$ cat config.mk
export PLATFORM = asap7
export DESIGN_NAME = dmem_responder
export DESIGN_NICKNAME = d
export VERILOG_FILES = /design/src/rtl/dmem_responder.sv
export SDC_FILE = /design/constraint.sdc
export NUM_CORES = 2
export LEC_CHECK = 0
export BUFFER_PORTS_ARGS = -buffer_cell BUFx2_ASAP7_75t_R
export CAP_MARGIN = 20
export CORE_AREA = 1 1 54.2 54.4
export CORNER = WC
export CTS_BUF_LIST = BUFx16f_ASAP7_75t_R
export DETAILED_ROUTE_END_ITERATION = 6
export DIE_AREA = 0 0 55.2 55.4
export HOLD_SLACK_MARGIN = 5.0
export PLACE_DENSITY = 0.68
export SYNTH_ARGS = -nofsm -noshare
export SYNTH_HDL_FRONTEND = slang
export SYNTH_SLANG_ARGS = --single-unit
$ cat constraint.sdc
# times in ps, capacitances in fF
create_clock -name clk -period 650 [get_ports clk]
set_clock_uncertainty 10 [all_clocks]
set_input_delay 65 -clock clk [delete_from_list [all_inputs] [get_ports clk]]
set_output_delay 65 -clock clk [all_outputs]
set_load 3 [all_outputs]
$ cat src/rtl/dmem_responder.sv
// rtl/dmem_responder.sv - data-side memory responder: word RAM plus MMIO console TX FIFO and timer
// Optional timer: define DMEM_TIMER_EN to build mtime/mtimecmp and timer_irq.
module dmem_responder #(
  parameter int          RAM_WORDS  = 64,
  parameter int          FIFO_DEPTH = 4,
  parameter logic [31:0] MMIO_BASE  = 32'h8000_0000
) (
  input  logic        clk,
  input  logic        reset,
  input  logic        MemWrite,
  input  logic [31:0] Addr,
  input  logic [31:0] WriteData,
  output logic [31:0] ReadData,
  output logic [7:0]  tx_data,
  output logic        tx_valid,
  input  logic        tx_ready,
  output logic        timer_irq
);

  localparam int          AW        = $clog2(RAM_WORDS);
  localparam int          PW        = $clog2(FIFO_DEPTH);
  localparam int          CW        = PW + 1;
  localparam logic [31:0] RAM_BYTES = 32'(RAM_WORDS * 4);

  // Address decode
  logic          ram_hit;
  logic          mmio_hit;
  logic [1:0]    mmio_off;
  logic [AW-1:0] ram_idx;

  assign ram_hit  = (Addr < RAM_BYTES);
  assign mmio_hit = (Addr[31:4] == MMIO_BASE[31:4]);
  assign mmio_off = Addr[3:2];
  assign ram_idx  = Addr[AW+1:2];

  logic wr_txdata;
  logic wr_status;
  logic wr_mtimecmp;

  assign wr_txdata   = MemWrite & mmio_hit & (mmio_off == 2'd0);
  assign wr_status   = MemWrite & mmio_hit & (mmio_off == 2'd1);
  assign wr_mtimecmp = MemWrite & mmio_hit & (mmio_off == 2'd3);

  // Word RAM: no reset so contents survive a reset pulse
  logic [31:0] ram_q [RAM_WORDS];

  // RAM store commits on the clock edge; loads in the same cycle see the old word
  always_ff @(posedge clk) begin
    if (MemWrite && ram_hit) begin
      ram_q[ram_idx] <= WriteData;
    end
  end

  // Console TX FIFO
  logic [7:0]    fifo_q [FIFO_DEPTH];
  logic [PW-1:0] rd_ptr_q, rd_ptr_d;
  logic [PW-1:0] wr_ptr_q, wr_ptr_d;
  logic [CW-1:0] count_q, count_d;
  logic          ovf_q, ovf_d;
  logic          full;
  logic          empty;
  logic          pop;
  logic          push_ok;
  logic          push_drop;

  assign full      = (count_q == CW'(FIFO_DEPTH));
  assign empty     = (count_q == '0);
  assign tx_valid  = ~empty;
  assign tx_data   = fifo_q[rd_ptr_q];
  assign pop       = tx_valid & tx_ready;
  // A pop in the same cycle frees the slot the push needs, so full only drops without a pop
  assign push_ok   = wr_txdata & (~full | pop);
  assign push_drop = wr_txdata & full & ~pop;

  // FIFO next-state: pointers, occupancy and sticky overflow (set beats clear)
  always_comb begin
    rd_ptr_d = rd_ptr_q;
    wr_ptr_d = wr_ptr_q;
    count_d  = count_q;
    ovf_d    = ovf_q;
    if (pop) begin
      rd_ptr_d = rd_ptr_q + PW'(1);
    end
    if (push_ok) begin
      wr_ptr_d = wr_ptr_q + PW'(1);
    end
    if (push_ok && !pop) begin
      count_d = count_q + CW'(1);
    end else if (!push_ok && pop) begin
      count_d = count_q - CW'(1);
    end
    if (wr_status && WriteData[1]) begin
      ovf_d = 1'b0;
    end
    if (push_drop) begin
      ovf_d = 1'b1;
    end
  end

  // FIFO state registers; reset discards queued bytes
  always_ff @(posedge clk or posedge reset) begin
    if (reset) begin
      rd_ptr_q <= '0;
      wr_ptr_q <= '0;
      count_q  <= '0;
      ovf_q    <= 1'b0;
      for (int i = 0; i < FIFO_DEPTH; i++) begin
        fifo_q[i] <= '0;
      end
    end else begin
      rd_ptr_q <= rd_ptr_d;
      wr_ptr_q <= wr_ptr_d;
      count_q  <= count_d;
      ovf_q    <= ovf_d;
      if (push_ok) begin
        fifo_q[wr_ptr_q] <= WriteData[7:0];
      end
    end
  end

  // Timer
  logic [31:0] mtime_rd;
  logic [31:0] mtimecmp_rd;

`ifdef DMEM_TIMER_EN
  logic [31:0] mtime_q;
  logic [31:0] mtimecmp_q, mtimecmp_d;

  // Compare register takes a store to its offset, otherwise holds
  always_comb begin
    mtimecmp_d = mtimecmp_q;
    if (wr_mtimecmp) begin
      mtimecmp_d = WriteData;
    end
  end

  // Free-running counter and compare register
  always_ff @(posedge clk or posedge reset) begin
    if (reset) begin
      mtime_q    <= '0;
      mtimecmp_q <= 32'hFFFF_FFFF;
    end else begin
      mtime_q    <= mtime_q + 32'd1;
      mtimecmp_q <= mtimecmp_d;
    end
  end

  assign mtime_rd    = mtime_q;
  assign mtimecmp_rd = mtimecmp_q;
  assign timer_irq   = (mtime_q >= mtimecmp_q);
`else
  logic unused_timer;

  assign unused_timer = wr_mtimecmp;
  assign mtime_rd     = '0;
  assign mtimecmp_rd  = '0;
  assign timer_irq    = 1'b0;
`endif

  // Load data mux: RAM, MMIO page, or zero for unmapped addresses
  always_comb begin
    ReadData = '0;
    if (ram_hit) begin
      ReadData = ram_q[ram_idx];
    end else if (mmio_hit) begin
      case (mmio_off)
        2'd1: begin
          ReadData          = '0;
          ReadData[0]       = timer_irq;
          ReadData[1]       = ovf_q;
          ReadData[2]       = empty;
          ReadData[3]       = full;
          ReadData[4 +: CW] = count_q;
        end
        2'd2:    ReadData = mtime_rd;
        2'd3:    ReadData = mtimecmp_rd;
        default: ReadData = '0;
      endcase
    end
  end

endmodule

==> summary.txt <==
Place
  – Buffers on Ports: 106
  – GPL Wtd Cong: 0.593
  – Placed Area: between 0.001 and 0.0015 mm2
  – DP HPWL: between 20 and 25 mm

Pwr
  – Power density cells: 3730 mW/mm2
  – Lkg Pwr: between 20000 and 25000 nW
  – VDD IR-drop max: about 0.003 V

Clock tree
  – Clock Path Buffers: 4
  – CTS buffer count: 121
  – Clock Latency Late Sink: 163 ps
  – CTS tree: built
  – CTS sink cnt: 2088
  – H-tree levels: 3
  – Root buf cell: BUFx16f
  – Clk slew on worst S/H paths: roughly 22 ps

GRT
  – Tot GR Track Use: 14.1%
  – GR Overflow Total: 0
  – Vias in the first global route: 88490
  – Largest net degree at the start of global routing: 54
  – Global-route wire length before repair: 53.6 mm

Synth
  – Async S/R FF share, synth: 1.92%
  – Gate Count Post-Synth: 11238
  – Post-Syn Area: 0.00141 mm2
  – Unique masters post-synth: 38
  – Synth top area share: 42.4%
  – Cell taking the most area after synthesis: DFFHQNx1
  – Sequential area share after synthesis: 43.5%
  – Ys flop type: DFFHQNx1
  – Yosys reg bits: 2088
  – Yosys Warn Count: 1
  – Mapped Avg Cell Area: 0.125 um2
  – Area contributors post-synth: DFFHQNx1 42%, AO21x1 12%, NAND2x1 7.5%

Worst setup path
  – Crit. End Element: output port
  – Kind of critical path: flip-flop to output port
  – Crit Path Max Fanout: 2
  – Worst endpoint required time: ~580 ps
  – Worst Reg-to-Reg Cells: 8
  – Arr. time, crit path: 643 ps
  – Worst Setup Start Kind: flip-flop

Routing
  – M3 WL: 18.4 mm
  – Vias after detailed routing: 102846
  – M4 routed WL: 4.69 mm
  – M2 Routed Length: between 10 and 15 mm
  – Via density: 8.41
  – Drt wl/cell: 3.06 um
  – DRT antenna net count: 0
  – 1st-iter DRT viols: 2729
  – Detailed Routing Iterations Pass 1: 5
  – Post-Route WL: 37.5 mm
  – DRC violations left: 0

Final layout
  – Layout cell share with drive strength beyond 1: 32.6%
  – Antenna diode count: 0
  – Nets@finish: 11617
  – Design Area, Final: 0.00152 mm2
  – Area Overhead vs Synth: 8.12%

Die
  – Core ar.: 0.00283 mm2
  – # IOs: 110
  – Effective utilization at floorplan: 49.8%
  – Die ar.: a little over 0.003 mm2
  – Cell Rows: 197
  – Chip Height: ~55 um
  – Die Width: 55.2 um

Status
  – Status: complete, but fails checks
  – Failing checks: negative setup slack

Timing
  – Final WS setup: -67.7 ps
  – Slew @ Worst Pin: around 270 ps
  – Setup TNS: -1090 ps
  – Crit path time final: 718 ps
  – Slew margin rel.: between 10% and 20%
  – Final Hold Viols: 0
  – Max Clock Freq: around 1400 MHz
  – Max-slew violations: 0
  – Setup-failing EPs final: 32
  – Unrepaired setup endpoints after global routing: yes
  – Tcrit/Tclk final: 110%

Flow run
  – Max-cap violations: 0

Min path
  – Hold Path Class: input pin to async pin
-- worst max-delay path: stages (launching register included) --
cell and delay (ps):
DFFHQNx1 85, NAND2x1 17, OA211x2 53, OR3x1 46, OA21x2 31, AO32x1 67, OR4x1 94, AND2x2 51
BUFx6f 28
-- cell usage after synthesis, types with 2 or more instances --
master and n:
OA21x2 560, AND2x2 872, INVx1 772, AOI22x1 29, AO32x1 37, AOI221x1 3, OAI21x1 74, OR2x2 108
AO21x1 1934, AO33x2 19, BUFx12f 4, OA211x2 777, NOR2x1 1028, OR4x1 35, XNOR2x2 5, BUFx6f 5
BUFx2 998, NAND2x1 1209, AOI211x1 11, AO222x2 12, BUFx3 64, OR3x1 352, AOI21x1 6, AND4x1 3
AND2x4 2, DFFHQNx1 2048, DFFASRHQNx1 40, OAI22x1 4, OR5x1 7, NOR3x1 2, AO221x1 10, AND3x1 167
AO22x1 36
-- flip-flops by register name, summed over array words and instances (netlist names) --
register and flops:
wr_ptr_q 2, ovf_q 1, rd_ptr_q 2, fifo_q 32, ram_q 2048, count_q 3
-- metrics by stage --
stage	setup WS (ps)	hold slack [ps]	power, W	utilization [%]	cells
final	-67.7	26.8	0.00568	53.9	12235
after global routing	-86.7	15.5	0.00578	53.9	12235
after CTS	-85.4	5.30	0.00567	53.6	12177
after detailed placement	-66.8	72.2	0.00356	51.2	11735
after global placement	-68.2	71.7	0.00356	51.2	11735
after floorplan	57.0	69.0	0.00345	-	11277
-- per-layer routing --
layer	global-route usage (%)	part of all wire (%)	up-vias
M3	29.3	49	7153
M2	34.3	37	57456
M5	1.86	1.9	12
M1	-	-	37728
M6	0	0.053	2
M4	2.87	13	495
M7	0	0.0027	-
-- final cells by class --
type / count / area (um2)
fillers: 14054 / 1300
multi-input cells: 7305 / 683
flip-flops and latches: 2088 / 612
repair buffers: 1219 / 127
clock buffers: 131 / 42.0
inverters: 772 / 34.1
well taps: 593 / 17.3
clock inverters: 85 / 5.42
tie cells: 41 / 1.79
repair inverters: 1 / 0.0875
-- timing repair --
action | in CTS | in global routing
gates cloned | 2 | 10
hold buffers | 97 | 0
setup buffers | 127 | 49
endpoints found under the setup margin | 32 | 32
pin swaps | 199 | 91
gates resized for setup | 106 | 99
hold endpoints to repair | 877 | 0
-- final timing paths --
path,startpoint,endpoint,slack [ps]
min reg2reg,ram_q[3][7],ram_q[3][7],73
max in group asynchronous,reset,count_q[0],541
min,reset,fifo_q[30],27
max reg2reg,count_q[0],fifo_q[1],107
max,ram_q[51][19],ReadData[19],-68
min in group clk,WriteData[16],ram_q[0][16],27
-- power by group --
group | leakage, nW | internal [W] | switching, W | total (W)
combinational | 14600 | 0.000200 | 0.000277 | 0.000492
clock | 993 | 0.00111 | 0.00107 | 0.00218
sequential | 6400 | 0.00299 | 0.00000581 | 0.00300
total | 22000 | 0.00430 | 0.00135 | 0.00568
-- cells in the final DEF (no fill, tap or decap), types with 45 or more instances in the layout --
cell and n:
OA211x2 777, OAI21x1 74, NAND2x1 1209, BUFx6f 353, OR2x2 107, DFFHQNx1 2048
OA21x2 560, AO21x1 1930, BUFx2 570, BUFx16f 133, INVx1 788, AND2x2 870
OR3x1 350, BUFx3 196, AND3x1 159, BUFx5 45, NOR2x1 1028
-- cells by family after synthesis --
group | Yosys count | synth area share [%]
AO/OA/AOI/OAI | 3513 | 24.8
XOR/XNOR | 6 | 0.0683
flip-flops | 2088 | 43.5
AND/OR/NAND/NOR | 3786 | 23.6
buffers and inverters | 1843 | 8.09
other | 2 | 0.00621
(Power assumes the default switching activity.)
